Note: the PDK is modified. The flow below ran on IHP SG13G2 with a modified .lib file, in which the cells' delays, pin capacitances and power were randomly rescaled. The results are therefore not those of the original IHP SG13G2. The other PDK files (.lef, .gds, wire RC) are unchanged.

**src/rtl/cool_heat_pkg.sv**
```systemverilog
// Shared definitions for the cool/heat thermostat and fan driver.
//   - FSM state encodings (IDLE/HEAT/COOL)
//   - Fan band duty constants and temperature band edges
//   - fan_band(): maps (state, temperature) to the fan duty and level
package cool_heat_pkg;

    typedef logic [1:0] state_t;

    localparam state_t ST_IDLE = 2'd0;
    localparam state_t ST_HEAT = 2'd1;
    localparam state_t ST_COOL = 2'd2;

    localparam logic [7:0] DUTY_OFF  = 8'd0;
    localparam logic [7:0] DUTY_LOW  = 8'd100;
    localparam logic [7:0] DUTY_MID  = 8'd180;
    localparam logic [7:0] DUTY_HIGH = 8'd255;

    // Lower edges of the mid and high cooling bands.
    localparam logic [7:0] BAND_MID_EDGE  = 8'd40;
    localparam logic [7:0] BAND_HIGH_EDGE = 8'd45;

    typedef struct packed {
        logic [7:0] duty;
        logic [1:0] level;
    } fan_band_t;

    function automatic fan_band_t fan_band(input state_t state, input logic [7:0] temp);
        fan_band_t band;
        band.duty  = DUTY_OFF;
        band.level = 2'd0;
        case (state)
            ST_HEAT: begin
                band.duty  = DUTY_LOW;
                band.level = 2'd1;
            end
            ST_COOL: begin
                if (temp < BAND_MID_EDGE) begin
                    band.duty  = DUTY_LOW;
                    band.level = 2'd1;
                end else if (temp < BAND_HIGH_EDGE) begin
                    band.duty  = DUTY_MID;
                    band.level = 2'd2;
                end else begin
                    band.duty  = DUTY_HIGH;
                    band.level = 2'd3;
                end
            end
            default: begin
                band.duty  = DUTY_OFF;
                band.level = 2'd0;
            end
        endcase
        return band;
    endfunction

endpackage

```
**src/rtl/fan_pwm_gen.sv**
```systemverilog
// Fan PWM generator.
// Latches the requested duty/level only on the cycle cnt==8'hFF so that a new duty starts
// cleanly at the next 256-cycle period, then drives a registered compare against cnt.
// Ports:
//   clk         in   system clock
//   arst_n      in   asynchronous active-low reset
//   cnt         in   free-running 8-bit PWM timebase
//   duty_next   in   requested duty for the next period
//   level_next  in   requested fan level for the next period
//   fan_pwm     out  registered PWM drive (cnt < duty_q, 1 clk latency)
//   fan_level   out  fan level in effect for the current period
module fan_pwm_gen (
    input  logic       clk,
    input  logic       arst_n,
    input  logic [7:0] cnt,
    input  logic [7:0] duty_next,
    input  logic [1:0] level_next,
    output logic       fan_pwm,
    output logic [1:0] fan_level
);

    logic [7:0] duty_q, duty_d;
    logic [1:0] level_q, level_d;
    logic       pwm_q, pwm_d;

    always_comb begin
        duty_d  = duty_q;
        level_d = level_q;
        if (cnt == 8'hFF) begin
            duty_d  = duty_next;
            level_d = level_next;
        end
        // Uses the duty in effect now; at cnt==FF this is always 0, so the
        // period boundary never produces a runt pulse.
        pwm_d = (cnt < duty_q);
    end

    always_ff @(posedge clk or negedge arst_n) begin
        if (!arst_n) begin
            duty_q  <= 8'd0;
            level_q <= 2'd0;
            pwm_q   <= 1'b0;
        end else begin
            duty_q  <= duty_d;
            level_q <= level_d;
            pwm_q   <= pwm_d;
        end
    end

    assign fan_pwm   = pwm_q;
    assign fan_level = level_q;

endmodule

```
**src/rtl/cool_heat_fan_ctrl.sv**
```systemverilog
// Thermostat and fan driver for the cool/heat subsystem.
// Samples temperature on temp_valid, runs an IDLE/HEAT/COOL hysteresis FSM with a minimum
// dwell per state, drives registered heater/cooler enables and a banded fan PWM.
// Ports:
//   clk          in   system clock
//   arst_n       in   asynchronous active-low reset
//   temperature  in   unsigned temperature, degrees C
//   temp_valid   in   strobe: temperature valid this cycle
//   cnt          in   free-running 8-bit PWM timebase
//   heater_on    out  heater enable
//   cooler_on    out  cooler enable
//   fan_pwm      out  fan PWM drive
//   fan_level    out  active fan band (0 off, 1 low, 2 mid, 3 high)
module cool_heat_fan_ctrl
    import cool_heat_pkg::*;
#(
    parameter logic [7:0]  HEAT_ON  = 8'd15,
    parameter logic [7:0]  HEAT_OFF = 8'd30,
    parameter logic [7:0]  COOL_ON  = 8'd35,
    parameter logic [7:0]  COOL_OFF = 8'd25,
    parameter logic [15:0] DWELL    = 16'd64
) (
    input  logic       clk,
    input  logic       arst_n,
    input  logic [7:0] temperature,
    input  logic       temp_valid,
    input  logic [7:0] cnt,
    output logic       heater_on,
    output logic       cooler_on,
    output logic       fan_pwm,
    output logic [1:0] fan_level
);

    state_t      state_q, state_d;
    logic [7:0]  temp_q, temp_d;
    logic [15:0] dwell_q, dwell_d;
    logic        heater_q, cooler_q;
    fan_band_t   band;

    always_comb begin
        temp_d = temp_valid ? temperature : temp_q;

        state_d = state_q;
        case (state_q)
            ST_IDLE: begin
                if (temp_q < HEAT_ON) begin
                    state_d = ST_HEAT;
                end else if (temp_q > COOL_ON) begin
                    state_d = ST_COOL;
                end
            end
            ST_HEAT: if (temp_q >= HEAT_OFF) state_d = ST_IDLE;
            ST_COOL: if (temp_q < COOL_OFF)  state_d = ST_IDLE;
            default: state_d = ST_IDLE;
        endcase
        // Any legal encoding must serve its full dwell before leaving.
        if (dwell_q != DWELL && state_q != 2'd3) begin
            state_d = state_q;
        end

        if (state_d != state_q) begin
            dwell_d = 16'd0;
        end else if (dwell_q != DWELL) begin
            dwell_d = dwell_q + 16'd1;
        end else begin
            dwell_d = dwell_q;
        end
    end

    always_ff @(posedge clk or negedge arst_n) begin
        if (!arst_n) begin
            state_q  <= ST_IDLE;
            temp_q   <= 8'd0;
            dwell_q  <= 16'd0;
            heater_q <= 1'b0;
            cooler_q <= 1'b0;
        end else begin
            state_q  <= state_d;
            temp_q   <= temp_d;
            dwell_q  <= dwell_d;
            heater_q <= (state_q == ST_HEAT);
            cooler_q <= (state_q == ST_COOL);
        end
    end

    assign band = fan_band(state_q, temp_q);

    fan_pwm_gen u_fan_pwm_gen (
        .clk        (clk),
        .arst_n     (arst_n),
        .cnt        (cnt),
        .duty_next  (band.duty),
        .level_next (band.level),
        .fan_pwm    (fan_pwm),
        .fan_level  (fan_level)
    );

    assign heater_on = heater_q;
    assign cooler_on = cooler_q;

endmodule

```
**config.mk**
```make
export PLATFORM = ihp-sg13g2
export DESIGN_NAME = cool_heat_fan_ctrl
export DESIGN_NICKNAME = d
export VERILOG_FILES = /design/src/rtl/cool_heat_pkg.sv /design/src/rtl/fan_pwm_gen.sv /design/src/rtl/cool_heat_fan_ctrl.sv
export SDC_FILE = /design/constraint.sdc
export NUM_CORES = 1
export LEC_CHECK = 0
export CAP_MARGIN = 10
export CORE_AREA = 24 24 124 137
export DETAILED_ROUTE_END_ITERATION = 7
export DIE_AREA = 0 0 148 161
export DONT_BUFFER_PORTS = 1
export GPL_TIMING_DRIVEN = 0
export LIB_FILES = /design/modified/sg13g2_stdcell_typ_1p20V_25C.lib
export PLACE_DENSITY_LB_ADDON = 0.15
export SYNTH_ARGS = -nofsm -noshare
export SYNTH_HDL_FRONTEND = slang
export SYNTH_SLANG_ARGS = --single-unit
```
**constraint.sdc**
```tcl
create_clock -name clk -period 1.5 [get_ports clk]
set_input_delay 0.225 -clock clk [delete_from_list [all_inputs] [get_ports clk]]
set_output_delay 0.225 -clock clk [all_outputs]
set_load 0.01 [all_outputs]
```
**ihp-sg13g2_excerpts/config.mk**
```make
# From ihp-sg13g2/config.mk (excerpt)
# A value set with ?= is a default, which the design's own settings replace.
export DONT_USE_CELLS += \
sg13g2_lgcp_1 \
sg13g2_sighold \
sg13g2_slgcp_1 \
sg13g2_dfrbp_2
export CORE_MARGIN ?= 17.5
export PLACE_DENSITY ?= 0.65
export MIN_ROUTING_LAYER    ?= Metal2
export MAX_ROUTING_LAYER    ?= Metal5
```
**ihp-sg13g2_excerpts/tech.lef**
```lef
# From ihp-sg13g2/lef/sg13g2_tech.lef (excerpt)
LAYER Metal2
  TYPE ROUTING ;
  DIRECTION VERTICAL ;
  PITCH 0.48 ;
  WIDTH 0.20 ;
END Metal2
LAYER Metal3
  TYPE ROUTING ;
  DIRECTION HORIZONTAL ;
  PITCH 0.42 ;
  WIDTH 0.20 ;
END Metal3
LAYER Metal4
  TYPE ROUTING ;
  DIRECTION VERTICAL ;
  PITCH 0.48 ;
  WIDTH 0.20 ;
END Metal4
LAYER Metal5
  TYPE ROUTING ;
  DIRECTION HORIZONTAL ;
  PITCH 0.42 ;
  WIDTH 0.20 ;
END Metal5
# From ihp-sg13g2/lef/sg13g2_stdcell.lef (excerpt)
SITE CoreSite
  CLASS CORE ;
  SIZE 0.48 BY 3.78 ;
END CoreSite
```
**ihp-sg13g2_excerpts/setRC.tcl**
```tcl
# From ihp-sg13g2/setRC.tcl (excerpt)
# Resistance in kohm and capacitance in pF, per um of wire. Final timing uses extracted values instead.
set_layer_rc -layer Metal2 -resistance 2.53519E-03 -capacitance 1.69121E-04
set_layer_rc -layer Metal3 -resistance 1.54329E-03 -capacitance 1.82832E-04
set_layer_rc -layer Metal4 -resistance 6.31424E-04 -capacitance 1.66454E-04
set_layer_rc -layer Metal5 -resistance 6.84051E-04 -capacitance 8.57431E-05
set_wire_rc -signal -resistance 2.07259E-03 -capacitance 1.73072E-04
set_wire_rc -clock -resistance 2.48603E-03 -capacitance 1.44812E-04
```
**ihp-sg13g2_excerpts/modified/cells.lib**
```liberty
/* modified .lib: these are not the original PDK's values */
/* Excerpt of the modified library that the flow read. Cells: for some kinds of gate, the type with
   the most instances after synthesis of run 1. It also covers part of the worst setup path after
   layout of run 1. Some of that path's arcs have their delay table, with only the index points near
   the path's slews and loads. Further tables are examples, with their first few index points only.
   Other cells, attributes and tables are omitted. */
/* /design/modified/sg13g2_stdcell_typ_1p20V_25C.lib (modified) */
library (sg13g2_stdcell_typ_1p20V_25C) {
  delay_model : table_lookup;
  capacitive_load_unit (1,pf);
  leakage_power_unit : "1pW";
  time_unit : "1ns";
  voltage_unit : "1V";
  input_threshold_pct_fall : 50;
  input_threshold_pct_rise : 50;
  nom_voltage : 1.2;
  output_threshold_pct_fall : 50;
  output_threshold_pct_rise : 50;
  slew_lower_threshold_pct_fall : 20;
  slew_lower_threshold_pct_rise : 20;
  slew_upper_threshold_pct_fall : 80;
  slew_upper_threshold_pct_rise : 80;
  power_lut_template (POWER_7x7ds1) {
    variable_1 : input_transition_time;
    variable_2 : total_output_net_capacitance;
  }
  lu_table_template (TIMING_DELAY_7x7ds1) {
    variable_1 : input_net_transition;
    variable_2 : total_output_net_capacitance;
  }
  power_lut_template (passive_POWER_7x1ds1) {
    variable_1 : input_transition_time;
  }
  cell (sg13g2_a21oi_1) {
    area : 9.072;
    cell_leakage_power : 128.214;
    pin (Y) {
      direction : "output";
      function : "!((A1*A2)+B1)";
      timing () {
        related_pin : "A1";
        timing_sense : negative_unate;
        timing_type : combinational;
        cell_rise (TIMING_DELAY_7x7ds1) {
          index_1 ("0.0186, 0.0966");
          index_2 ("0.001, 0.0234");
          values ( \
            "0.0600451, 0.22874", \
            "0.0929892, 0.270287" \
          );
        }
      }
    }
    pin (A1) {
      direction : "input";
      capacitance : 0.00250155;
    }
    pin (A2) {
      direction : "input";
      capacitance : 0.00253108;
    }
    pin (B1) {
      direction : "input";
      capacitance : 0.00238898;
    }
  }
  cell (sg13g2_and2_1) {
    area : 9.072;
    cell_leakage_power : 130.73;
    pin (X) {
      direction : "output";
      function : "(A*B)";
    }
    pin (A) {
      direction : "input";
      capacitance : 0.00302565;
    }
    pin (B) {
      direction : "input";
      capacitance : 0.00301798;
    }
  }
  cell (sg13g2_and3_1) {
    area : 12.7008;
    pin (X) {
      direction : "output";
      function : "(A*B*C)";
      timing () {
        related_pin : "C";
        timing_sense : positive_unate;
        timing_type : combinational;
        cell_rise (TIMING_DELAY_7x7ds1) {
          index_1 ("0.0186, 0.0966");
          index_2 ("0.001, 0.0234");
          values ( \
            "0.148271, 0.256787", \
            "0.19008, 0.299536" \
          );
        }
      }
    }
    pin (A) {
      direction : "input";
      capacitance : 0.00301751;
    }
    pin (B) {
      direction : "input";
      capacitance : 0.00299215;
    }
    pin (C) {
      direction : "input";
      capacitance : 0.00300175;
    }
  }
  cell (sg13g2_and4_1) {
    area : 14.5152;
    pin (X) {
      direction : "output";
      function : "(A*B*C*D)";
      timing () {
        related_pin : "D";
        timing_sense : positive_unate;
        timing_type : combinational;
        cell_rise (TIMING_DELAY_7x7ds1) {
          index_1 ("0.0186, 0.0966, 0.174, 0.3294");
          index_2 ("0.001, 0.0234");
          values ( \
            "0.201123, 0.320422", \
            "0.241371, 0.361221", \
            "0.270932, 0.392288", \
            "0.316378, 0.441638" \
          );
        }
      }
    }
    pin (A) {
      direction : "input";
      capacitance : 0.00282003;
    }
    pin (B) {
      direction : "input";
      capacitance : 0.00296999;
    }
    pin (C) {
      direction : "input";
      capacitance : 0.00296452;
    }
    pin (D) {
      direction : "input";
      capacitance : 0.00297399;
    }
  }
  cell (sg13g2_buf_1) {
    area : 7.2576;
    cell_leakage_power : 144.515;
    pin (X) {
      direction : "output";
      function : "A";
    }
    pin (A) {
      direction : "input";
      capacitance : 0.00233129;
    }
  }
  cell (sg13g2_buf_2) {
    area : 9.072;
    pin (X) {
      direction : "output";
      function : "A";
      timing () {
        related_pin : "A";
        timing_sense : positive_unate;
        timing_type : combinational;
        cell_rise (TIMING_DELAY_7x7ds1) {
          index_1 ("0.0186, 0.0966");
          index_2 ("0.001, 0.0468, 0.078");
          values ( \
            "0.0588717, 0.132512, 0.178465", \
            "0.0981838, 0.172959, 0.218862" \
          );
        }
      }
    }
    pin (A) {
      direction : "input";
      capacitance : 0.00269784;
    }
  }
  cell (sg13g2_buf_4) {
    area : 14.5152;
    pin (X) {
      direction : "output";
      function : "A";
      timing () {
        related_pin : "A";
        timing_sense : positive_unate;
        timing_type : combinational;
        cell_rise (TIMING_DELAY_7x7ds1) {
          index_1 ("0.0186, 0.0966");
          index_2 ("0.001, 0.0936, 0.156");
          values ( \
            "0.0744058, 0.153796, 0.200019", \
            "0.11819, 0.198822, 0.244804" \
          );
        }
      }
    }
    pin (A) {
      direction : "input";
      capacitance : 0.00381321;
    }
  }
  cell (sg13g2_dfrbpq_1) {
    area : 48.9888;
    cell_leakage_power : 398.202;
    pin (Q) {
      direction : "output";
      function : "IQ";
    }
    pin (CLK) {
      direction : "input";
      capacitance : 0.0025758;
      internal_power () {
        rise_power (passive_POWER_7x1ds1) {
          index_1 ("0.0186, 0.0966");
          values ( \
            "0.0117096, 0.0113001" \
          );
        }
      }
    }
    pin (D) {
      direction : "input";
      capacitance : 0.00132025;
    }
    pin (RESET_B) {
      direction : "input";
      capacitance : 0.00473059;
    }
    ff (IQ,IQN) {
      clear : "RESET_B'";
      clocked_on : "CLK";
      next_state : "D";
    }
  }
  cell (sg13g2_dfrbpq_2) {
    area : 50.8032;
    pin (Q) {
      direction : "output";
      function : "IQ";
      timing () {
        related_pin : "CLK";
        timing_sense : non_unate;
        timing_type : rising_edge;
        cell_fall (TIMING_DELAY_7x7ds1) {
          index_1 ("0.0186, 0.0966, 0.174");
          index_2 ("0.001, 0.0468");
          values ( \
            "0.143445, 0.197085", \
            "0.175761, 0.22934", \
            "0.197532, 0.251106" \
          );
        }
      }
    }
    pin (CLK) {
      direction : "input";
      capacitance : 0.00258453;
    }
    pin (D) {
      direction : "input";
      capacitance : 0.00132365;
    }
    pin (RESET_B) {
      direction : "input";
      capacitance : 0.00477157;
    }
    ff (IQ,IQN) {
      clear : "RESET_B'";
      clocked_on : "CLK";
      next_state : "D";
    }
  }
  cell (sg13g2_inv_1) {
    area : 5.4432;
    cell_leakage_power : 69.3035;
    pin (Y) {
      direction : "output";
      function : "!(A)";
      timing () {
        related_pin : "A";
        timing_sense : negative_unate;
        timing_type : combinational;
        cell_rise (TIMING_DELAY_7x7ds1) {
          index_1 ("0.0186, 0.0966");
          index_2 ("0.001, 0.0234, 0.039");
          values ( \
            "0.0178913, 0.0738603, 0.111479", \
            "0.0346551, 0.11082, 0.149938" \
          );
        }
      }
    }
    pin (A) {
      direction : "input";
      capacitance : 0.0030395;
    }
  }
  cell (sg13g2_mux2_1) {
    area : 18.144;
    cell_leakage_power : 199.535;
    pin (X) {
      direction : "output";
      function : "(!S*A0)+(S*A1)";
      internal_power () {
        related_pin : "S";
        rise_power (POWER_7x7ds1) {
          index_1 ("0.0186, 0.0966");
          index_2 ("0.001, 0.0234, 0.039");
          values ( \
            "0.0106198, 0.0110651, 0.0110973", \
            "0.010513, 0.0109357, 0.011004" \
          );
        }
      }
    }
    pin (A0) {
      direction : "input";
      capacitance : 0.00325324;
    }
    pin (A1) {
      direction : "input";
      capacitance : 0.00337499;
    }
    pin (S) {
      direction : "input";
      capacitance : 0.00590886;
    }
  }
  cell (sg13g2_mux2_2) {
    area : 19.9584;
    pin (X) {
      direction : "output";
      function : "(!S*A0)+(S*A1)";
      timing () {
        related_pin : "A1";
        timing_sense : positive_unate;
        timing_type : combinational;
        cell_rise (TIMING_DELAY_7x7ds1) {
          index_1 ("0.0186, 0.0966");
          index_2 ("0.001, 0.0468, 0.078");
          values ( \
            "0.0919281, 0.182619, 0.230835", \
            "0.13137, 0.223545, 0.271835" \
          );
        }
      }
    }
    pin (A0) {
      direction : "input";
      capacitance : 0.00324333;
    }
    pin (A1) {
      direction : "input";
      capacitance : 0.00336407;
    }
    pin (S) {
      direction : "input";
      capacitance : 0.00589935;
    }
  }
  cell (sg13g2_nand4_1) {
    area : 10.8864;
    cell_leakage_power : 115.38;
    pin (Y) {
      direction : "output";
      function : "!(A*B*C*D)";
      timing () {
        related_pin : "A";
        timing_sense : negative_unate;
        timing_type : combinational;
        cell_rise (TIMING_DELAY_7x7ds1) {
          index_1 ("0.0186, 0.0966, 0.174");
          index_2 ("0.001, 0.0234");
          values ( \
            "0.0403365, 0.134314", \
            "0.0777374, 0.198317", \
            "0.096306, 0.249356" \
          );
        }
      }
    }
    pin (A) {
      direction : "input";
      capacitance : 0.00318684;
    }
    pin (B) {
      direction : "input";
      capacitance : 0.00334148;
    }
    pin (C) {
      direction : "input";
      capacitance : 0.00336227;
    }
    pin (D) {
      direction : "input";
      capacitance : 0.00332927;
    }
  }
  cell (sg13g2_nor3_1) {
    area : 9.072;
    cell_leakage_power : 76.0673;
    pin (Y) {
      direction : "output";
      function : "!(A+B+C)";
    }
    pin (A) {
      direction : "input";
      capacitance : 0.00249911;
    }
    pin (B) {
      direction : "input";
      capacitance : 0.00250848;
    }
    pin (C) {
      direction : "input";
      capacitance : 0.00240597;
    }
  }
  cell (sg13g2_nor4_2) {
    area : 21.7728;
    pin (Y) {
      direction : "output";
      function : "!(A+B+C+D)";
      timing () {
        related_pin : "B";
        timing_sense : negative_unate;
        timing_type : combinational;
        cell_rise (TIMING_DELAY_7x7ds1) {
          index_1 ("0.0186, 0.0966");
          index_2 ("0.001, 0.0468");
          values ( \
            "0.10321, 0.369773", \
            "0.127819, 0.395671" \
          );
        }
      }
    }
    pin (A) {
      direction : "input";
      capacitance : 0.00477987;
    }
    pin (B) {
      direction : "input";
      capacitance : 0.00474524;
    }
    pin (C) {
      direction : "input";
      capacitance : 0.00470781;
    }
    pin (D) {
      direction : "input";
      capacitance : 0.0045932;
    }
  }
  cell (sg13g2_o21ai_1) {
    area : 9.072;
    cell_leakage_power : 111.443;
    pin (Y) {
      direction : "output";
      function : "!((A1+A2)*B1)";
      timing () {
        related_pin : "A1";
        timing_sense : negative_unate;
        timing_type : combinational;
        cell_rise (TIMING_DELAY_7x7ds1) {
          index_1 ("0.0186, 0.0966");
          index_2 ("0.001, 0.0234");
          values ( \
            "0.098257, 0.328732", \
            "0.140162, 0.376367" \
          );
        }
      }
    }
    pin (A1) {
      direction : "input";
      capacitance : 0.00384357;
    }
    pin (A2) {
      direction : "input";
      capacitance : 0.00380828;
    }
    pin (B1) {
      direction : "input";
      capacitance : 0.00365898;
    }
  }
  cell (sg13g2_or2_1) {
    area : 9.072;
    cell_leakage_power : 88.4691;
    pin (X) {
      direction : "output";
      function : "(A+B)";
      timing () {
        related_pin : "A";
        timing_sense : positive_unate;
        timing_type : combinational;
        cell_rise (TIMING_DELAY_7x7ds1) {
          index_1 ("0.0186, 0.0966");
          index_2 ("0.001, 0.0234, 0.039");
          values ( \
            "0.054112, 0.117447, 0.159143", \
            "0.0897892, 0.153627, 0.195373" \
          );
        }
      }
    }
    pin (A) {
      direction : "input";
      capacitance : 0.00244406;
    }
    pin (B) {
      direction : "input";
      capacitance : 0.00227415;
    }
  }
  cell (sg13g2_xor2_1) {
    area : 14.5152;
    cell_leakage_power : 160.791;
    pin (X) {
      direction : "output";
      function : "(A^B)";
      timing () {
        related_pin : "A";
        timing_sense : non_unate;
        timing_type : combinational;
        cell_rise (TIMING_DELAY_7x7ds1) {
          index_1 ("0.0186, 0.0966");
          index_2 ("0.001, 0.0234, 0.039");
          values ( \
            "0.0722332, 0.23452, 0.345671", \
            "0.107428, 0.275233, 0.386745" \
          );
        }
      }
      internal_power () {
        related_pin : "B";
        rise_power (POWER_7x7ds1) {
          index_1 ("0.0186, 0.0966");
          index_2 ("0.001, 0.0234, 0.039");
          values ( \
            "0.0135072, 0.0127113, 0.0122999", \
            "0.0121826, 0.0120771, 0.0118112" \
          );
        }
      }
    }
    pin (A) {
      direction : "input";
      capacitance : 0.00511329;
    }
    pin (B) {
      direction : "input";
      capacitance : 0.00457069;
    }
  }
}
```
(results with the modified .lib)
======== Yosys cells after proc, flatten, opt, wreduce, memory -nomap -nowiden ========
Index checks and enable logic that the tools add are counted.
operators by class
  reductions and logical operators ........ 3
  order comparisons ....................... 7
  add/sub/neg operators ................... 1
  eq/ne operators ......................... 6
  muxes and demuxes ....................... 11
operators by type and width
  kind                                                                                  count
  16-bit 2-to-1 mux                                                                     2
  10-bit one-hot mux with 2 select lines                                                1
  16-bit by 1-bit adder with 16-bit output (second input constant)                      1
  8-bit by 6-bit less-than comparator with 1-bit output (second input constant)         2
  16-bit by 7-bit inequality test with 1-bit output (second input constant)             1
  10-bit 2-to-1 mux                                                                     1
  2-bit 2-to-1 mux                                                                      5
  9-bit 2-to-1 mux                                                                      1
  8-bit equality test (second input constant)                                           1
  8-bit by 5-bit greater-or-equal comparator with 1-bit output (second input constant)  1
  8-bit by 6-bit > comparator with 1-bit output (second input constant)                 1
  8-bit by 4-bit less-than comparator with 1-bit output (second input constant)         1
  8-bit by 5-bit less-than comparator with 1-bit output (second input constant)         1
  8-bit less-than comparator                                                            1
  2-bit one-hot mux with 3 select lines                                                 1
  2-bit by 1-bit equality test with 1-bit output (second input constant)                1
  2-bit equality test (second input constant)                                           1
  2-bit logical NOT                                                                     1
  2-bit inequality test                                                                 1
  2-bit inequality test (second input constant)                                         1
  2-bit nonzero test                                                                    1
  1-bit logical AND                                                                     1
storage, ports and cells
  register bits after elaboration ......... 39
  word-level logic and storage cells ...... 36
  output and inout port bits .............. 5
  bits of input ports ..................... 19

======== Depth between registers and ports, before layout ========
Gate-level depths: netlist of run 1.
  depth in word-level cells ............... 7
  gate-level depth with buffers ........... 6
  depth with buffers taken out ............ 5

======== By module ========
From an unflattened synthesis of run 1, not the netlist that was laid out.
unflattened totals
  cell total of the unflattened synthesis .. 185
  area, all modules ....................... 3537.9 um2
by module, submodules not included
  module              area an instance (um2)  cells an instance  instances  sequential area each (um2)
  cool_heat_fan_ctrl  2558.3                  136                1          1371.7
  fan_pwm_gen         979.7                   49                 1          538.9

======== Worst setup path after synthesis of run 1 ========
No wires, ideal clock.
  path type ............................... register to register
  start ................................... reg dwell_q[0]
  end ..................................... reg dwell_q[10]
  stages on the path, launching flop included .. 7
  data required time ...................... 1.395 ns
  path slack .............................. 0.225 ns
  path buffers ............................ 1
  arrival ................................. 1.171 ns
  library setup time ...................... 0.105 ns
  clock period less this slack ............ 1.275 ns
  cell sequence ........................... dfrbpq_1 > nor4_2 > and4_1 > and3_1 > mux2_1 > buf_2 > nor3_2
between the ends
  longest elaborated chain between the ends .. 5
  elaborated cells between the ends (all ways) .. 8
  classes of those cells .................. add/sub (1); eq/ne (2); mux (3); reduce/logical (2)
RTL lines
  element                                                                           RTL line                  source
  from (decl)                                                                       cool_heat_fan_ctrl.sv:36  logic [15:0] dwell_q, dwell_d;
  from (signal assigned)                                                            cool_heat_fan_ctrl.sv:80  dwell_q <= dwell_d;
  branches (longest 5 deep; another with 16-bit by 1-bit adder with 16-bit output)  n/a
Several ways; the timed one is not identified. The select of a mux whose other input is x is not followed.
A chain may end at the register's enable or synchronous reset.

======== Final worst setup path of run 1 ========
  start ................................... reg dwell_q[11]
  end ..................................... reg dwell_q[12]
The elaborated chain is that of the path after synthesis.

======== The excerpt's cells in the synthesized netlist of run 1 ========
cells by type
  cell type         count  area of all instances (um2)
  dfrbpq_1          33     1616.6
  nand4_1           12     130.6
  nor3_1            12     108.9
  inv_1             11     59.9
  xor2_1            10     145.2
  mux2_1            9      163.3
  o21ai_1           9      81.6
  a21oi_1           6      54.4
  and2_1            4      36.3
  buf_1             3      21.8
  nor4_2            2      43.5
  and4_1            2      29.0
  or2_1             2      18.1
  and3_1            1      12.7
  buf_2             1      9.1
  other types (15)  62     687.6
  all cells         179    3218.7

======== Slew, load and delay along the final worst setup path of run 1 ========
Loads are pin plus wire capacitance. Wire resistance can move a delay away from a plain table lookup.
launch
  path type ............................... register to register
  launch clock arrival .................... 0.2388 ns
arc by arc
  cell type  arc       edge in and out  wire delay to the input (ns)  input slew (ns)  load (pF)  arc delay (ns)
  dfrbpq_2   CLK to Q  rise to fall     0.0000                        0.0399           0.0251     0.1803
  nor4_2     B to Y    fall to rise     0.0004                        0.0438           0.0093     0.1596
  and4_1     D to X    rise to rise     0.0001                        0.1337           0.0100     0.3042
  and3_1     C to X    rise to rise     0.0001                        0.0925           0.0049     0.2068
  mux2_2     A1 to X   rise to rise     0.0000                        0.0597           0.0144     0.1393
  buf_2      A to X    rise to rise     0.0002                        0.0540           0.0232     0.1125
  buf_4      A to X    rise to rise     0.0001                        0.0605           0.0524     0.1418
  nor3_2     B to Y    rise to fall     0.0012                        0.0710           0.0045     0.0478
at the end point
  arrival ................................. 1.5332 ns
  data required time ...................... 1.6450 ns
  path slack .............................. 0.1118 ns

(results with the modified .lib)
==> metrics.txt, run 1 <==
status=completed; dominant cells by area after synthesis=dfrbpq_1 (50%), nor3_2 (5.6%), mux2_1 (5.1%); grt Metal2 use=9.00%; endpoints failing hold=0; CTS H-Tree Depth=3; R2R Path End=dwell_q[12]$_DFFE_PN0P_; Wirelength per Cell=29.0 µm; crit path time final=1390 ps; top-count cell post-synth=dfrbpq_1; ant diodes=0; first-pass GRT wire length=about 9500 µm; busiest grt layer=Metal2; Worst-Skew Late Latency=240 ps; Fin Setup TNS=0 ps; Setup CP Type=reg -> reg; top cell type's share of synthesized area=roughly half; area leader, netlist=dfrbpq_1; Worst Path Required=1650 ps; Setup-failing EPs final=0; Max Freq=0.720 GHz; max-fanout violation count=0; CTS tree=built; startpoint types=flip-flop; CTS sink cnt=33; die width=148 µm; Mapped Area=0.00322 mm²; initial drt markers=100; Pins Over Slew Limit=0; Data arrival, critical path=about 1500 ps; skew final=4.14 ps; placer congestion estimate=0.513; CTS max path bufs=2; Slew @ Worst Pin=about 430 ps; synthesis-to-finish area growth=10.3%; GR Util Metal3=under 10%; core area=0.0109 mm²; initial core utilization=29.4%; Hold-fix buffers, CTS=0; Post-synth top cells=dfrbpq_1 (33), nand4_1 (12), nor3_1 (12); vias in the first global route=1,443; DR vias=between 1,000 and 1,500; crit path capture type=flip-flop; slowest stage delay, CP=300 ps; Buf/Inv on CP=2; cell count after synthesis=179; DR pass1 iterations=4; hold path endpoint=u_fan_pwm_gen.fan_pwm$_DFF_PN0_; main flop type after synthesis=dfrbpq_1; Synth cell types=30; Tapcells=0; worst reg-to-reg path cell count=7; initial antenna violation count=0; post-synthesis sequential area ratio=50.2%; Die ar.=0.0238 mm²; Max Fanout on Critical Path=8; syn_area_per_cell=18.0 µm²; Hold Path Class=in -> reg; VDD IR max=3670 µV; TritonCTS Buffers=9; critical path's top delay family=simple AND/OR/NAND/NOR gates; Seq cells post-synth=33; CTS Root Cell=buf_4; FF-to-FF Start=dwell_q[11]$_DFFE_PN0P_; worst-path cell chain=nor4_2 > and4_1 > and3_1 > mux2_2 > buf_2 > buf_4 > nor3_2; Rows=29; grt Metal4 use=0%; Worst slew margin=82.8%; Post-DP HPWL=roughly 4200 µm; share of layout cells above drive strength 1=20.9%; GR Overflow Total=0; max-cap viol count=0; largest net degree at the start of global routing=34; Worst Hold Depth=1; Post-Syn Nets=198; input/output buffers=0; vias per cell=6.68; CTS clk-pin slew, worst paths=40 ps; antenna viol nets, final=0; final wirelength=about 6000 µm; drc violations=0; final instance area=0.00355 mm²; Leakage=621 nW; IO Pins=24; CP max-delay cell=and4_1; slack of the worst reg-to-reg path=110 ps; fin nets=220; fin crit share=92.5%; synth warn=1; min-delay src=cnt[7]; die height=around 160 µm; RSZ-0062 raised after global routing=true; Tot GR Track Use=around 3.7%; post-placement cell area=about 0.0032 mm²; pwr/cell area=592 mW/mm²
## routing by layer
metal | wire length, µm | up-vias | share of wire, %
Metal2 | 3110 | 642 | 52
Metal5 | 0 | - | 0
Metal3 | 2790 | 18 | 47
Metal1 | - | 717 | -
Metal4 | 74 | 0 | 1.2
## cells by family (layout without fill, tap and decap cells)
logic type / after synthesis / count (layout) / share of synthesized area (%)
xor+xnor: 15 / 15 / 6.76
compound gates: 21 / 21 / 6.65
mux: 9 / 9 / 5.07
simple gates: 85 / 85 / 27.7
flops: 33 / 33 / 50.2
buf+inv: 16 / 43 / 3.55
## through the flow
step,power [mW],util (%),instances,setup WS (ps),hold slack (ps)
after floorplan,1.39,-,179,225,272
after global placement,1.41,29.4,179,-10.4,309
after detailed placement,1.41,29.7,183,-295,302
after CTS,2.12,32.0,203,9.05,42.4
after global routing,2.18,32.4,206,-1.41,35.3
final,2.10,32.4,206,112,55.1
## flip-flops by register name, summed over array words and instances (netlist names)
name / flops
u_fan_pwm_gen.duty_q: 3
temp_q: 8
state_q: 2
cooler_on: 1
u_fan_pwm_gen.fan_level: 1
dwell_q: 16
heater_on: 1
u_fan_pwm_gen.fan_pwm: 1
## placed cells by master (no fill, tap or decap), types with 2 or more instances in the layout
| master | count |
|---|---|
| or2_1 | 2 |
| and4_1 | 2 |
| nor3_2 | 11 |
| nor3_1 | 12 |
| nand4_1 | 12 |
| buf_4 | 10 |
| xnor2_1 | 5 |
| a221oi_1 | 3 |
| nor4_2 | 4 |
| buf_2 | 10 |
| buf_8 | 2 |
| nand2_1 | 11 |
| inv_1 | 11 |
| and2_1 | 4 |
| dfrbpq_1 | 29 |
| a21oi_1 | 6 |
| buf_1 | 10 |
| nor2b_1 | 5 |
| nand3_1 | 5 |
| o21ai_1 | 9 |
| a22oi_1 | 2 |
| mux2_1 | 8 |
| dfrbpq_2 | 4 |
| nor2_1 | 9 |
| xor2_1 | 10 |
| nand2b_1 | 3 |
## worst max-delay path by stage
| stage | startpoint | end | slack, ps | depth (start not counted) |
|---|---|---|---|---|
| detailed placement | state_q[1]$_DFF_PN0_ | dwell_q[12]$_DFFE_PN0P_ | -300 | 8 |
| finish | dwell_q[11]$_DFFE_PN0P_ | dwell_q[12]$_DFFE_PN0P_ | 110 | 7 |
| global route | dwell_q[2]$_DFFE_PN0P_ | dwell_q[12]$_DFFE_PN0P_ | -1 | 5 |
| CTS | dwell_q[0]$_DFFE_PN0P_ | dwell_q[12]$_DFFE_PN0P_ | 9 | 8 |
| global placement | state_q[1]$_DFF_PN0_ | dwell_q[11]$_DFFE_PN0P_ | -10 | 6 |
| floorplan | dwell_q[0]$_DFFE_PN0P_ | dwell_q[10]$_DFFE_PN0P_ | 220 | 6 |
## timing repair
item | in CTS | in global routing
setup buffers | 4 | 3
endpoints found under the setup margin | 11 | 14
pin swaps | 4 | 6
gates cloned | 0 | 0
resized for setup | 6 | 7
## where the power goes
part	total (mW)	switching (mW)	internal, mW
clock network	0.704	0.223	0.480
registers	1.31	0.0250	1.28
logic	0.0911	0.0349	0.0562
## final cells by class
cell class	instances	area [µm²]
buffer	5	54.4
clock buffer	16	194
fill	726	7390
inverter	11	59.9
multi-input combinational	130	1510
sequential	33	1620
timing repair buffer	11	107
No activity file was read; power rests on OpenSTA's default activity.
==> inputs of run 2 (changes only) <==
--- a/config.mk
+++ b/config.mk
@@ -6,8 +6,9 @@
 export NUM_CORES = 1
 export LEC_CHECK = 0
+export ABC_AREA = 1
 export CAP_MARGIN = 10
-export CORE_AREA = 24 24 124 137
+export CORE_AREA = 24 24 127 141
 export DETAILED_ROUTE_END_ITERATION = 7
-export DIE_AREA = 0 0 148 161
+export DIE_AREA = 0 0 151 165
 export DONT_BUFFER_PORTS = 1
 export GPL_TIMING_DRIVEN = 0
==> constraint.sdc (replaced) <==
create_clock -name clk -period 1.5 [get_ports clk]
set_input_delay 0.225 -clock clk [delete_from_list [all_inputs] [get_ports clk]]
set_output_delay 0.225 -clock clk [all_outputs]
set_load 0.05 [all_outputs]
(results with the modified .lib)
==> metrics.txt, run 2 <==
CTS sink cnt=33 (unchanged); GR Overflow Total=0 (unchanged); Max Fanout on Critical Path=8 (unchanged); largest net degree at the start of global routing=34 (unchanged); main flop type after synthesis=dfrbpq_1; antenna viol nets, final=0 (unchanged); top cell type's share of synthesized area=47.2% (-3.0 points); drc violations=0 (unchanged); DR pass1 iterations=4 (unchanged); Slew @ Worst Pin=247 ps (-185 ps); top-count cell post-synth=nor2_1; Fin Setup TNS=0 ps (unchanged); ant diodes=0 (unchanged); Tot GR Track Use=3.49% (-0.21 points); VDD IR max=4110 µV (+12%); CTS clk-pin slew, worst paths=40 ps (about the same); Pins Over Slew Limit=0 (unchanged); Top reg by flops=dwell_q; Post-Syn Nets=262 (+32%); Post-DP HPWL=4360 µm (+2.6%); Max Freq=0.742 GHz (+3.0%); syn_area_per_cell=14.1 µm² (-22%); core area=0.0116 mm² (+6.4%); Wirelength per Cell=21.5 µm (-26%); max-fanout violation count=0 (unchanged); Post-synth top cells=nor2_1 (56), inv_1 (55), dfrbpq_1 (33), nand2_1 (15), nor3_1 (13); initial drt markers=72 (-28%); DR vias=1,426 (+3.6%); pre-CTS setup slack=52.3 ps (+348 ps); TritonCTS Buffers=9 (unchanged); die height=165 µm (+2.5%); Rows=30 (+3.4%); Worst-Skew Late Latency=240 ps (about the same); cell count after synthesis=243 (+36%); placer congestion estimate=0.470 (-8.5%); synthesis-to-finish area growth=7.42%; most common cell after layout, fill and taps aside=nor2_1; CTS H-Tree Depth=3 (unchanged); fin crit share=89.8% (-2.7 points); Leakage=659 nW (+6.1%); Data arrival, critical path=1490 ps (-40 ps); Seq cells post-synth=33 (unchanged); status=completed; Hold Path Class=in -> async; Worst Path Required=1640 ps (about the same); first-pass GRT wire length=9320 µm (-2.1%); input/output buffers=0 (unchanged); IO Pins=24 (unchanged); share of layout cells above drive strength 1=18.6% (-2.3 points); die width=151 µm (+2.0%); crit path time final=1350 ps (-40.8 ps); Synth cell types=24 (-20%); area leader, netlist=dfrbpq_1; Setup-failing EPs final=0 (unchanged); crit path capture type=flip-flop; CTS Root Cell=buf_4; pwr/cell area=565 mW/mm² (-4.7%); post-synthesis sequential area ratio=47.2% (-3.0 points); CTS max path bufs=2 (unchanged); final wirelength=5680 µm (-5.0%); skew final=4.06 ps (-0.0801 ps); initial antenna violation count=0 (unchanged); CTS tree=built; vias in the first global route=1,497 (+3.7%); Top Registers=dwell_q (16), temp_q (8), u_fan_pwm_gen.duty_q (3); Largest register FFs=16 (unchanged); highest-count cells in the layout ignoring fill and taps=nor2_1 (56), inv_1 (55), dfrbpq_1 (33); fin worst setup slack=153 ps (+40.8 ps); Die ar.=0.0249 mm² (+4.6%); Mapped Area=0.00342 mm² (+6.4%); startpoint types=flip-flop; Tapcells=0 (unchanged); vias per cell=5.40 (-19%); dominant cells by area after synthesis=dfrbpq_1 (47%), nor2_1 (12%), inv_1 (8.7%); RSZ-0062 raised after global routing=false; endpoints failing hold=0 (unchanged); initial core utilization=29.4% (about the same); synth warn=1 (unchanged); fin nets=278 (+26%); Worst slew margin=90.1% (+7.4 points); Setup CP Type=reg -> reg; max-cap viol count=0 (unchanged)
run 2: area by class of cell:
cell class                 count  area, µm²
buffer                         5       59.9
clock buffer                  16        194
fill                         806       7970
inverter                      57        314
multi-input combinational    148       1450
sequential                    33       1620
timing repair buffer           5       45.4
run 2: cells by family after synthesis:
logic type      after synthesis  synth area share [%]
flops                        33                  47.2
mux                           5                  2.65
buf+inv                      62                  10.9
compound gates               14                  4.13
simple gates                128                  34.7
xor+xnor                      1                 0.424
run 2: worst paths after layout:
kind | from | to | slack, ps | cells after the start
max | dwell_q[9]$_DFFE_PN0P_ | dwell_q[15]$_DFFE_PN0P_ | 150 | 13
max in group asynchronous | arst_n | cooler_on$_DFF_PN0_ | 1410 | 0
min reg2reg | dwell_q[0]$_DFFE_PN0P_ | dwell_q[0]$_DFFE_PN0P_ | 260 | 1
min in group clk | temperature[3] | temp_q[3]$_DFFE_PN0P_ | 110 | 1
min | arst_n | temp_q[3]$_DFFE_PN0P_ | 70 | 0
max reg2reg | dwell_q[9]$_DFFE_PN0P_ | dwell_q[15]$_DFFE_PN0P_ | 150 | 13
run 2: stage by stage:
step / std cells / area (µm²) / total power [mW] / hold slack [ps] / util (%)
global route: 264 / 3680 / 2.16 / 42.2 / 31.6
global placement: 243 / 3420 / 1.39 / 245 / 29.4
detailed placement: 246 / 3450 / 1.39 / 252 / 29.6
floorplan: 243 / 3420 / 1.37 / 226 / -
finish: 264 / 3680 / 2.08 / 68.9 / 31.6
CTS: 262 / 3640 / 2.10 / 66.8 / 31.2
run 2: critical path, cell delays in order, from the launching register on:
cell,delay (ps)
dfrbpq_1,170
nor2_1,90
nand2_2,110
nor2_1,70
nor2b_2,130
buf_1,90
nor2_1,30
inv_1,30
nor2b_2,100
nor2b_2,30
nor2_2,120
buf_8,120
buf_4,120
nor4_2,40
run 2: where the power goes:
group | switching (mW) | total (mW) | internal, mW
Combinational | 0.0395 | 0.0778 | 0.0382
Clock | 0.224 | 0.705 | 0.480
Sequential | 0.0190 | 1.29 | 1.28
run 2: what timing repair did:
action	in CTS	in global routing
endpoints found under the setup margin	0	8
hold buffers	0	0
resized for setup	0	5
setup buffers	0	2
run 2: routing by layer:
metal   vias up  GRT usage [%]  part of all wire, %  routed length, µm
Metal1      819              -                    -                  -
Metal2      596           9.24                   59               3360
Metal3       11           5.19                   40               2250
Metal4        0              0                  1.3                 72
Metal5        -              0                    0                  0
